File: config.mk
export PLATFORM = ihp-sg13g2
export DESIGN_NAME = vector_dsp_unit
export DESIGN_NICKNAME = d
export VERILOG_FILES = /design/src/rtl/vector_dsp_unit.sv
export SDC_FILE = /design/constraint.sdc
export NUM_CORES = 1
export LEC_CHECK = 0
export BUFFER_PORTS_ARGS = -buffer_cell sg13g2_buf_2
export CAP_MARGIN = 10
export CORE_UTILIZATION = 63
export CTS_CLUSTER_DIAMETER = 120
export DETAILED_ROUTE_END_ITERATION = 10
export GPL_TIMING_DRIVEN = 0
export PLACE_DENSITY = 0.9
export RECOVER_POWER = 50
export SYNTH_ARGS = -nofsm -noshare
export SYNTH_HDL_FRONTEND = slang
export SYNTH_SLANG_ARGS = --single-unit
File: constraint.sdc
create_clock -name clk -period 8.6 [get_ports clk]
set_clock_uncertainty 0.15 [all_clocks]
set_input_delay 0.86 -clock clk [delete_from_list [all_inputs] [get_ports clk]]
set_output_delay 0.86 -clock clk [all_outputs]
set_load 0.02 [all_outputs]
File: src/rtl/vector_dsp_unit.sv
// Lane-serial packed SIMD unit: vadd / vsub / vmul / vfmadd over a 32-bit word,
// one lane per cycle, with the finished vector published to result only on completion.
module vector_dsp_unit #(
    parameter int LANE_W    = 8,
    parameter int NUM_LANES = 32 / LANE_W
) (
    input  logic        clk,
    input  logic        rst,
    input  logic        start,
    input  logic [1:0]  op_dsp,
    input  logic [31:0] src_a,
    input  logic [31:0] src_b,
    input  logic [31:0] src_c,
    output logic [31:0] result,
    output logic        busy,
    output logic        done
);

    typedef enum logic [1:0] {
        IDLE = 2'd0,
        EXEC = 2'd1,
        DONE = 2'd2
    } state_e;

    localparam logic [1:0] OP_VADD   = 2'b00;
    localparam logic [1:0] OP_VMUL   = 2'b01;
    localparam logic [1:0] OP_VFMADD = 2'b10;
    localparam logic [1:0] OP_VSUB   = 2'b11;

    localparam int CNT_W = (NUM_LANES > 1) ? $clog2(NUM_LANES) : 1;
    localparam logic [CNT_W-1:0] LAST_LANE = CNT_W'(NUM_LANES - 1);

    state_e             state_q, state_d;
    logic [31:0]        srcA_q, srcB_q, srcC_q;
    logic [1:0]         op_q;
    logic [CNT_W-1:0]   laneCnt_q;
    logic [31:0]        work_q, work_d;
    logic [31:0]        result_q;

    logic               accept;
    logic               lastLane;
    logic [LANE_W-1:0]  laneA, laneB, laneC, laneRes;

    // A new operation is accepted only outside EXEC, so operands stay frozen while lanes run.
    assign accept   = start && (state_q != EXEC);
    assign lastLane = (state_q == EXEC) && (laneCnt_q == LAST_LANE);

    always_ff @(posedge clk) begin
        if (rst) begin
            state_q <= IDLE;
        end else begin
            state_q <= state_d;
        end
    end

    always_comb begin
        state_d = state_q;
        case (state_q)
            IDLE:    if (start) state_d = EXEC;
            EXEC:    if (lastLane) state_d = DONE;
            DONE:    state_d = start ? EXEC : IDLE;
            default: state_d = IDLE;
        endcase
    end

    always_comb begin
        busy = (state_q == EXEC);
        done = (state_q == DONE);
    end

    // Per-lane arithmetic is done at LANE_W width, so carries and borrows cannot leak between lanes.
    always_comb begin
        laneA   = srcA_q[laneCnt_q * LANE_W +: LANE_W];
        laneB   = srcB_q[laneCnt_q * LANE_W +: LANE_W];
        laneC   = srcC_q[laneCnt_q * LANE_W +: LANE_W];
        laneRes = '0;
        case (op_q)
            OP_VADD:   laneRes = laneA + laneB;
            OP_VSUB:   laneRes = laneA - laneB;
            OP_VMUL:   laneRes = laneA * laneB;
            OP_VFMADD: laneRes = (laneA * laneB) + laneC;
            default:   laneRes = '0;
        endcase
        work_d = work_q;
        work_d[laneCnt_q * LANE_W +: LANE_W] = laneRes;
    end

    always_ff @(posedge clk) begin
        if (rst) begin
            srcA_q    <= '0;
            srcB_q    <= '0;
            srcC_q    <= '0;
            op_q      <= '0;
            laneCnt_q <= '0;
            work_q    <= '0;
            result_q  <= '0;
        end else if (accept) begin
            srcA_q    <= src_a;
            srcB_q    <= src_b;
            srcC_q    <= src_c;
            op_q      <= op_dsp;
            laneCnt_q <= '0;
            work_q    <= '0;
        end else if (state_q == EXEC) begin
            work_q    <= work_d;
            laneCnt_q <= laneCnt_q + 1'b1;
            if (lastLane) begin
                result_q <= work_d;
            end
        end
    end

    assign result = result_q;

endmodule

---- Word-level counts from Yosys, hierarchy flattened ----
Index checks and enable logic that the tools add are counted.
word-level totals
  input bits .............................. 101
  word-level logic and storage cells ...... 42
  output and inout bits ................... 34
  register bits after elaboration ......... 166
cells by class
  equal/unequal tests ..................... 9
  bitwise gates (word level) .............. 1
  reductions and logical operators ........ 7
  multipliers ............................. 1
  add/subtract/negate cells ............... 5
  shift operators ......................... 5
  muxes and demuxes ....................... 6
operator list
  cell                                                                      count
  32-bit by 6-bit indexed part select with 8-bit output                     3
  5-bit negation with 34-bit output                                         1
  8-bit by 34-bit variable shift with 32-bit output (first input constant)  1
  8-bit by 34-bit indexed part select with 32-bit output                    1
  32-bit bitwise mux                                                        1
  8-bit case mux with 4 select lines                                        1
  8-bit adder                                                               2
  2-bit == test (second input constant)                                     4
  8-bit by 8-bit multiplier with 8-bit output                               1
  8-bit subtractor                                                          1
  2-bit case mux with 3 select lines                                        1
  2-bit by 1-bit == test with 1-bit output (second input constant)          2
  2-bit logical NOT                                                         2
  2-bit two-way mux                                                         2
  2-bit by 1-bit != test with 1-bit output (second input constant)          2
  3-bit AND reduction                                                       1
  2-bit by 1-bit adder with 2-bit output (second input constant)            1
  1-bit logical AND                                                         2
  2-bit != test (second input constant)                                     1
  2-bit AND reduction                                                       1
  2-bit OR reduction                                                        1
  1-bit two-way mux                                                         1
  1-bit NOT                                                                 1

---- Depth between registers and ports, before layout ----
Gate-level depths: netlist of run 1.
  depth in word-level cells ............... 6
  mapped depth ............................ 19
  gate-level depth less buffers ........... 14

---- Worst setup path before layout of run 1 ----
Ideal clock, no wire load.
  path kind ............................... register to register
  start point ............................. reg laneCnt_q[0]
  end point ............................... reg work_q[14]
  setup time .............................. 126 ps
  path buffers ............................ 3
  data arrival time ....................... 2433 ps
  stages on the path, launching flop included .. 18
  setup slack ............................. 5891 ps
  clock period less this slack ............ 2709 ps
  required time ........................... 8324 ps
  path through ............................ dfrbpq_1 buf_16 buf_16 mux4_1 and2_1 buf_1 nand3_1 xnor2_1 nand4_1 o21ai_1 nand4_1 a221oi_1 xor2_1 xnor2_1 xnor2_1 a221oi_1 nand2_1 a21oi_1
between the ends
  longest elaborated chain between the ends .. 6
  elaborated cells on any way between the ends .. 12
  those cells by class .................... add/sub: 4; mul: 1; shift: 5; mux: 2
ends and longest elaborated chain
  what                                                                             RTL line  RTL
  start, declared                                                                  36        logic [CNT_W-1:0] laneCnt_q;
  start signal, assigned                                                           106       laneCnt_q <= laneCnt_q + 1'b1;
  32-bit by 6-bit indexed part select with 8-bit output, on equally long branches  73, 74
  8-bit by 8-bit multiplier with 8-bit output                                      80, 81
  8-bit adder                                                                      81        OP_VFMADD: laneRes = (laneA * laneB) + laneC;
  8-bit case mux with 4 select lines                                               77        case (op_q)
  8-bit by 34-bit indexed part select with 32-bit output                           85        work_d[laneCnt_q * LANE_W +: LANE_W] = laneRes;
  32-bit bitwise mux *                                                             85
  end signal, assigned                                                             105       work_q <= work_d;
  end, declared                                                                    37        logic [31:0] work_q, work_d;
Every way passes the cells marked *; elsewhere a longest branch is shown, timed or not.
A chain may end at the register's enable or synchronous reset.

---- Worst setup path after layout of run 1 ----
  start point ............................. reg laneCnt_q[0]
  end point ............................... reg work_q[7]
Same word-level chain as after synthesis.

==> results of run 1 <==
## registers in the layout, indices dropped and copies added (netlist names)
register	count
work_q	24
state_q	2
op_q	2
srcB_q	32
srcC_q	32
result	32
laneCnt_q	2
srcA_q	32
## worst min-delay path by stage
stage	from	endpoint	slack, ns	depth (start not counted)
2_1_floorplan	work_q[12]$_SDFFE_PP0P_	result[12]$_SDFFE_PP0P_	0.12	2
3_3_place_gp	work_q[11]$_SDFFE_PP0P_	result[11]$_SDFFE_PP0P_	0.13	2
3_5_place_dp	srcA_q[6]$_SDFFE_PP0P_	srcA_q[6]$_SDFFE_PP0P_	0.14	2
4_1_cts	work_q[16]$_SDFFE_PP0P_	result[16]$_SDFFE_PP0P_	0.15	2
5_1_grt	result[0]$_SDFFE_PP0P_	result[0]$_SDFFE_PP0P_	0.16	2
6_report	result[25]$_SDFFE_PP0P_	result[25]$_SDFFE_PP0P_	0.15	2
## Yosys cell counts
cell and instances:
nand2_1 347, a21oi_1 172, dfrbpq_1 158, buf_1 75
nor2_1 70, o21ai_1 61, xnor2_1 57, mux4_1 24
and2_1 23, inv_1 22, nor3_1 21, nand3_1 16
xor2_1 14, buf_2 11, a221oi_1 9, a22oi_1 9
nand4_1 8, mux2_1 7, a21o_1 6, nand2b_1 6
nor2b_1 6, nand3b_1 5, or2_1 5, buf_4 4
and3_1 3, and4_1 3, buf_8 3, or4_1 3
buf_16 2, nand2_2 2, nor4_1 2, a21oi_2 1
tiehi 1
## critical path: stages (launching register included)
cell	delay (ns)
dfrbpq_1	0.22
buf_16	0.10
buf_16	0.07
buf_1	0.35
buf_2	0.24
buf_1	0.39
mux4_1	0.30
buf_1	0.19
nand2_1	0.20
xnor2_1	0.15
xnor2_1	0.19
o21ai_1	0.15
a221oi_1	0.10
nor3_1	0.12
xnor2_1	0.14
xor2_1	0.21
xor2_1	0.16
xnor2_1	0.09
o21ai_1	0.30
a21oi_1	0.15
## area by class of cell
cell class	instances	area (sq um)	share of cell area [%]
buffer	95	863.7	4.002
clock buffer	49	1504	6.969
clock inverter	2	10.89	0.05044
inverter	22	119.8	0.5549
multi-input combinational	880	8549	39.61
sequential	158	7740	35.86
tie	158	1147	5.313
timing repair buffer	202	1647	7.633
## cells by family after synthesis
group	share of synthesized area (%)
buffers and inverters	5.691
other	0.04200
AOI/OAI and AO/OA	14.08
xor gates and xnor gates	5.964
and+or+nand+nor	23.40
DFF	44.79
muxes	6.027
## metal layers
metal   track usage (%)  wire [um]  vias to the layer above
Metal5          0.01767        289                        -
Metal4            1.542       4714                       31
Metal3            21.97      18370                      703
Metal2            38.96      21970                     4657
Metal1                -          -                     4685
## metrics by stage
| step | hold WS [ns] | setup WS (ns) |
|---|---|---|
| after CTS | 0.1472 | 4.540 |
| after global placement | 0.1347 | 5.415 |
| after detailed placement | 0.1395 | 4.650 |
| final | 0.1458 | 4.511 |
| after global routing | 0.1583 | 4.282 |
| after floorplan | 0.1233 | 5.891 |
## where the power goes
group	internal, mW	switching, mW
combinational	0.0996	0.166
sequential	1.03	0.0126
clock	0.552	0.258
==> out/results.ini, run 1 <==
[detailed_routing]
postRouteAntennaNets = 0
wl_per_cell_um = 28.95
drc_errors = 0
drt-initial-drc-count = 913
routed_wl_um = 45340
avgViaCountPerCell = 6.434
drtPass1Iterations = 5
vias = 10076

[global_route]
grt.overflow.total = 0
antenna_found_initial = 0
grt_pass1_wl_um = 69210
grt_pass1_vias = 9702
track_usage_pct = 15.13
grt_max_degree = 17

[worst_setup_path]
reg2reg_slack_ns = 4.51
crit_required_ns = 8.68
r2r_end = work_q[7]$_SDFFE_PP0P_
cp-start-kind = flop
r2r-start = laneCnt_q[0]$_SDFFE_PP0P_
critical_path_class = flop to flop
crit_end = work_q[7]$_SDFFE_PP0P_
worst-r2r-cell-count = 19
critPathLaunch = laneCnt_q[0]$_SDFFE_PP0P_
worst-path-max-fanout = 8
crit_arrival_ns = 4.17
endpoint_kind = flop

[cts]
cts_setup_buffers = 0
clk_latency_ns = 0.38
clockBufferDepth = 3
cts_tree = done
clkTransAtPathRegs_ns = 0.03
cts.repair.resized = 0
root_buffer = buf_8
htree_levels = 5
cts.sink_count = 158
numCtsBuffers = 49
postCtsHoldBufs = 0

[logic_synthesis]
synth_area_leaders = dfrbpq_1 45%, nand2_1 15%, a21oi_1 9.0%
synth_top_area_share_pct = 44.79
syn_inst = 1156
synth.cell_area_sq_um = 17280
synth_top_area_cell = dfrbpq_1
avgSynthCellArea_sq_um = 14.95
yosys_warnings = 1
synth.distinct_cells = 33
synth_seq_area_share_pct = 44.79
ys_ff_latch = 158

[sta]
worstMarginPinSlew_ns = 0.4555
fmax_mhz = 244.6
min_period_ns = 4.089
max-slew-margin-rel_pct = 81.83
setup_viol = 0
drv_fanout = 1
setup_tns_ns = 0
maxSlewViolCount = 0
rsz0062_at_grt = no
final_hold_viol_count = 0
finalCritPeriodShare_pct = 47.55

[placement]
place.gp.congestion = 0.5515
io_buffers = 133
place_inst = 1514
hpwl_um = 32560
placed_area_sq_um = 20120

[power_and_ir_drop]
p_per_area_nw_per_um2 = 98.33
p_leak_nw = 485.2
vdd_drop_max_v = 0.002075
finalPower_mw = 2.122

[cells_and_area]
num-nets-final = 1667
postLayoutCoreUtil_pct = 80.42
final_cell_mix = 347 x nand2_1, 177 x buf_1, 172 x a21oi_1
n_fill_cell = 1017
antenna_cells = 0
finalNonFillerCells = 1566
layout_commonest_cell = nand2_1
final_cell_area_sq_um = 21580
drive_gt1_share_pct = 10.98
area_growth_pct = 24.90

[die]
die-area_sq_um = 40250
die_w_um = 200.6
ios = 135
dieHeight_um = 200.6
initial_core_util_pct = 64.39
n_tap_cell = 0
num_rows = 43
core-area_sq_um = 26840

[outcome]
violations = max-fanout violations
status = finished, violations left

[run]
maxCapViolCount = 0

[hold_path]
hold_path.class = flop to flop

Power figures use the tool's default switching activity.
==> run 2, diff against run 1 <==
--- a/config.mk
+++ b/config.mk
@@ -7,11 +7,11 @@
 export LEC_CHECK = 0
 export BUFFER_PORTS_ARGS = -buffer_cell sg13g2_buf_2
 export CAP_MARGIN = 10
-export CORE_UTILIZATION = 63
+export CORE_UTILIZATION = 59
 export CTS_CLUSTER_DIAMETER = 120
 export DETAILED_ROUTE_END_ITERATION = 10
 export GPL_TIMING_DRIVEN = 0
-export PLACE_DENSITY = 0.9
+export PLACE_DENSITY = 0.85
 export RECOVER_POWER = 50
 export SYNTH_ARGS = -nofsm -noshare
 export SYNTH_HDL_FRONTEND = slang
==> constraint.sdc (replaced) <==
create_clock -name clk -period 3.8 [get_ports clk]
set_clock_uncertainty 0.15 [all_clocks]
set_input_delay 0.38 -clock clk [delete_from_list [all_inputs] [get_ports clk]]
set_output_delay 0.38 -clock clk [all_outputs]
set_load 0.02 [all_outputs]
==> run 2 against run 1 <==
Against the previous run:
- the run still ends with max-fanout violations unresolved
- first-iteration DRC count is 36% lower
- sequential cell count stayed put
- global-route usage is 2.1 points lower
- fmax is 15% higher
- wire length is 8.7% lower
- via count is 7.8% lower
- core utilization is 4.0 points lower
- total power is 130% higher
- clock power is 120% higher
- critical path depth is 4 higher
- clock-buffer cell count stayed put
- combinational power is 130% higher
- largest cell class unchanged
- largest power group unchanged
==> out/results.ini, run 2 (same netlist as run 1, synthesis figures left out) <==
[global_route]
grt_pass1_wl_um = 63630
track_usage_pct = 13.03
antenna_found_initial = 0
use_metal4_pct = 0.3340
grt_max_degree = 17
grtUsagemetal3_pct = 19.74
grtUsagemetal2_pct = 33.52
busiest_layer = Metal2
grt.overflow.total = 0
grt_pass1_vias = 9315

[sta]
setup_tns_ns = 0
drv_fanout = 1
finalCritPeriodShare_pct = 93.75
rsz0062_at_grt = no
min_period_ns = 3.562
worstMarginPinSlew_ns = 0.4434
setup_viol = 0
maxSlewViolCount = 0
final_hold_viol_count = 0
max-slew-margin-rel_pct = 82.32
fmax_mhz = 280.7
hold_slack_ns = 0.03063

[placement]
hpwl_um = 31530
place_inst = 1515
place.gp.congestion = 0.5514
io_buffers = 133

[cells_and_area]
postLayoutCoreUtil_pct = 76.38
finalNonFillerCells = 1577
antenna_cells = 0
area_growth_pct = 25.62
num-nets-final = 1678
final_cell_mix = 346 x nand2_1, 179 x buf_1, 171 x a21oi_1
drive_gt1_share_pct = 11.48
n_fill_cell = 1218
layout_commonest_cell = nand2_1

[worst_setup_path]
cp-start-kind = flop
crit_arrival_ns = 3.65
r2r_end = work_q[22]$_SDFFE_PP0P_
reg2reg_slack_ns = 0.24
crit_required_ns = 3.89
worst-path-max-fanout = 8
r2r-start = laneCnt_q[0]$_SDFFE_PP0P_
worst-r2r-cell-count = 23
critPathLaunch = laneCnt_q[0]$_SDFFE_PP0P_
crit_end = work_q[22]$_SDFFE_PP0P_
endpoint_kind = flop
critical_path_class = flop to flop

[cts]
clkTransAtPathRegs_ns = 0.03
cts_tree = done
clockBufferDepth = 3
numCtsBuffers = 49
root_buffer = buf_8
clk_latency_ns = 0.37
cts.sink_count = 158
htree_levels = 5

[die]
num_rows = 44
core-area_sq_um = 28420
ios = 135
dieHeight_um = 206.1
initial_core_util_pct = 60.80
die-area_sq_um = 42490
die_w_um = 206.1
n_tap_cell = 0

[detailed_routing]
routed_wl_um = 41420
drt-initial-drc-count = 586
postRouteAntennaNets = 0
vias = 9289
drc_errors = 0
drtPass1Iterations = 5
wl_per_cell_um = 26.26
avgViaCountPerCell = 5.890

[power_and_ir_drop]
p_leak_nw = 559.4
vdd_drop_max_v = 0.004694
p_per_area_nw_per_um2 = 220.6
finalPower_mw = 4.788

[outcome]
status = finished, violations left
violations = max-fanout violations

[hold_path]
hold_path.class = primary input to flop

[run]
maxCapViolCount = 0

## run 2: cell types whose count changed in the layout (fill, tap and decap cells not counted)
| cell | delta |
|---|---|
| a21oi_1 | -1 |
| buf_2 | +6 |
| nand2_1 | -1 |
| a21oi_2 | +1 |
| dlygate4sd3_1 | +2 |
| buf_4 | +1 |
| nand2_2 | +1 |
| buf_1 | +2 |
## run 2: final cells by class
class | count | area (sq um) | area share, %
Multi-Input combinational cell | 880 | 8559 | 39.43
Tie cell | 158 | 1147 | 5.283
Sequential cell | 158 | 7740 | 35.66
Inverter | 22 | 119.8 | 0.5517
Timing Repair Buffer | 213 | 1764 | 8.124
Clock buffer | 49 | 1504 | 6.929
Buffer | 95 | 863.7 | 3.979
Clock inverter | 2 | 10.89 | 0.05015
## run 2: power by group
| group | switching [mW] | total, mW | internal, mW |
|---|---|---|---|
| Sequential | 0.0272 | 2.37 | 2.34 |
| Combinational | 0.369 | 0.605 | 0.236 |
| Clock | 0.568 | 1.82 | 1.25 |
| Total | 0.964 | 4.79 | 3.82 |
## run 2: metrics by stage
step / instance area, sq um / setup slack, ns
floorplan: 18420 / 1.091
global placement: 19630 / 0.5119
detailed placement: 20130 / -0.2690
CTS: 21650 / 0.001394
global route: 21710 / 0.006199
finish: 21710 / 0.2376
## run 2: what timing repair did
item / CTS / global route
setup buffers: 0 / 9
gates cloned: 0 / 0
hold endpoints to repair: 0 / 2
pin swaps: 0 / 5
hold buffers: 0 / 2
setup endpoints to repair: 8 / 10
resized for setup: 2 / 5
## run 2: worst max-delay path: stages (launching register included)
cell	delay (ns)
dfrbpq_1	0.21
buf_16	0.10
buf_16	0.07
buf_2	0.21
mux4_1	0.30
buf_8	0.11
buf_1	0.16
nand4_1	0.15
o21ai_1	0.07
buf_4	0.14
xor2_1	0.21
xor2_1	0.16
buf_2	0.12
buf_1	0.11
nor3_1	0.05
a221oi_1	0.13
xor2_1	0.24
xnor2_1	0.13
xnor2_1	0.12
a221oi_1	0.15
buf_2	0.12
buf_2	0.09
nand2_1	0.06
a21oi_1	0.07
## run 2: how the worst min path moves through the flow
stage	startpoint	end	slack, ns	cells past startpoint
6_report	src_b[8]	srcB_q[8]$_SDFFE_PP0P_	0.03	3
5_1_grt	src_b[6]	srcB_q[6]$_SDFFE_PP0P_	0.003	3
3_5_place_dp	work_q[22]$_SDFFE_PP0P_	result[22]$_SDFFE_PP0P_	0.14	2
2_1_floorplan	work_q[12]$_SDFFE_PP0P_	result[12]$_SDFFE_PP0P_	0.12	2
3_3_place_gp	work_q[12]$_SDFFE_PP0P_	result[12]$_SDFFE_PP0P_	0.13	2
4_1_cts	src_b[7]	srcB_q[7]$_SDFFE_PP0P_	0.006	3
## run 2: metal layers
layer	routed length, um	part of all wire, %	up-vias
Metal1	-	-	4704
Metal2	21680	52	4252
Metal3	17650	43	331
Metal4	2075	5.0	2
Metal5	5	0.012	-
==> run 3, diff against run 2 <==
--- a/config.mk
+++ b/config.mk
@@ -13,6 +13,7 @@
 export GPL_TIMING_DRIVEN = 0
 export PLACE_DENSITY = 0.85
 export RECOVER_POWER = 50
+export REMOVE_ABC_BUFFERS = 1
 export SYNTH_ARGS = -nofsm -noshare
 export SYNTH_HDL_FRONTEND = slang
 export SYNTH_SLANG_ARGS = --single-unit
==> run 3 against run 2 <==
Against the previous run:
- the flow still finishes with violations (max-fanout violations)
- design area shrank 2.2%
- clock power is essentially flat
- register-to-register slack lost 0.06 ns
- via count shrank 2.4%
- hold slack is essentially flat
- die area is the same
- critical endpoint unchanged
- non-clock buffer count shrank 42
- sequential power is essentially flat
- clock-buffer cell count is the same
- sequential cell count is the same
- wire length shrank 11%
==> out/results.ini, run 3 (same netlist as run 1, synthesis figures left out) <==
[detailed_routing]
wl_per_cell_um = 24.10
avgViaCountPerCell = 5.906
drc_errors = 0
vias = 9066
postRouteAntennaNets = 0
routed_wl_um = 36990
drt-initial-drc-count = 639
drtPass1Iterations = 5

[worst_setup_path]
worst-path-max-fanout = 8
crit_arrival_ns = 3.70
cp-start-kind = flop
endpoint_kind = flop
critical_path_class = flop to flop
critPathLaunch = laneCnt_q[0]$_SDFFE_PP0P_
crit_required_ns = 3.88
r2r-start = laneCnt_q[0]$_SDFFE_PP0P_

[power_and_ir_drop]
pwr-share-seq_pct = 49.9
power.switching_mw = 0.9248
intPower_mw = 3.804
p_leak_nw = 564.0
p_comb_share_pct = 11.8
p_per_area_nw_per_um2 = 222.8
clockPowerShare_pct = 38.3
swShare_pct = 19.56
vdd_drop_max_v = 0.006433

[cells_and_area]
finalNonFillerCells = 1535
num-nets-final = 1636
drive_gt1_share_pct = 10.68
area_growth_pct = 22.83
n_fill_cell = 1309
final_cell_mix = 347 x nand2_1, 172 x a21oi_1, 158 x dfrbpq_1, 158 x tiehi, 154 x buf_1
antenna_cells = 0
postLayoutCoreUtil_pct = 74.68
layout_commonest_cell = nand2_1

[die]
num_rows = 44
ios = 135
dieHeight_um = 206.1
die-area_sq_um = 42490
die_w_um = 206.1
initial_core_util_pct = 60.80
n_tap_cell = 0
core-area_sq_um = 28420

[outcome]
violations = max-fanout violations
status = finished, violations left

[placement]
hpwl_um = 28570
place_inst = 1465
io_buffers = 134
place.gp.congestion = 0.5401

[sta]
setup_tns_ns = 0
final_hold_viol_count = 0
finalCritPeriodShare_pct = 95.28
setup_viol = 0
maxSlewViolCount = 0
rsz0062_at_grt = no
max-slew-margin-rel_pct = 79.48
worstMarginPinSlew_ns = 0.5145
min_period_ns = 3.621
drv_fanout = 1
fmax_mhz = 276.2

[run]
maxCapViolCount = 0

[global_route]
grt.overflow.total = 0
grt_pass1_wl_um = 57830
grt_max_degree = 17
track_usage_pct = 11.54
antenna_found_initial = 0
grt_pass1_vias = 8963

[cts]
clk_latency_ns = 0.37
cts.sink_count = 158
numCtsBuffers = 49
htree_levels = 5
cts_tree = done
clockBufferDepth = 3
clkTransAtPathRegs_ns = 0.03
root_buffer = buf_8

[hold_path]
worstHoldStart = src_c[19]
hold_path.class = primary input to flop

run 3: final timing paths:
path	slack, ns	to	cells after the start
worst max register to register	0.18	work_q[22]$_SDFFE_PP0P_	21
worst max-delay path	0.18	work_q[22]$_SDFFE_PP0P_	21
worst min register to register	0.14	result[21]$_SDFFE_PP0P_	2
worst min-delay path	0.03	srcC_q[19]$_SDFFE_PP0P_	3
run 3: final cells by class:
type	count	area, sq um	area share (%)
sequential	158	7740	36.47
tie	158	1147	5.403
clock buffer	49	1504	7.087
clock inverter	2	10.89	0.05129
multi-input combinational	880	8549	40.28
inverter	22	119.8	0.5642
timing repair buffer	266	2154	10.15
run 3: metrics by stage:
stage,hold slack [ns],power [mW],worst slack [ns],instance area (sq um)
3_5_place_dp,0.1371,2.914,-0.6264,19590
5_1_grt,0.005504,4.872,0.02211,21220
4_1_cts,0.01005,4.725,0.03208,21130
2_1_floorplan,0.1165,2.728,0.1076,17560
6_report,0.03066,4.729,0.1794,21220
3_3_place_gp,0.1302,2.881,-0.8841,18770
run 3: routing by layer:
| metal | share of wire [%] | GRT usage (%) | routed length, um | up-vias |
|---|---|---|---|---|
| Metal1 | - | - | - | 4631 |
| Metal2 | 52 | 29.21 | 19110 | 4076 |
| Metal3 | 43 | 17.72 | 15750 | 357 |
| Metal4 | 5.8 | 0.4802 | 2133 | 2 |
| Metal5 | 0.0054 | 0 | 2 | - |
run 3: power by group through the flow:
stage / Clock, mW / Sequential [mW] / Combinational (mW)
CTS: 1.82 / 2.36 / 0.543
global placement: 0 / 2.39 / 0.492
floorplan: 0 / 2.38 / 0.348
finish: 1.81 / 2.36 / 0.559
global route: 1.89 / 2.36 / 0.615
detailed placement: 0 / 2.38 / 0.536
run 3: timing repair:
| action | in CTS | in global routing |
|---|---|---|
| setup buffers | 1 | 18 |
| resized for setup | 6 | 5 |
| hold buffers | 0 | 0 |
| pin swaps | 1 | 7 |
| endpoints found under the setup margin | 16 | 12 |
run 3: worst max-delay path: stages, from the launching register on:
cell	delay, ns
dfrbpq_1	0.26
buf_8	0.16
buf_4	0.19
mux4_1	0.27
buf_1	0.16
buf_1	0.16
nand2_1	0.06
xnor2_1	0.26
mux2_1	0.17
nand4_1	0.10
buf_2	0.13
buf_1	0.08
o21ai_1	0.09
nand4_1	0.14
a221oi_1	0.19
xor2_1	0.23
xnor2_1	0.12
xnor2_1	0.11
a221oi_1	0.15
buf_2	0.15
nand2_1	0.07
a21oi_1	0.08
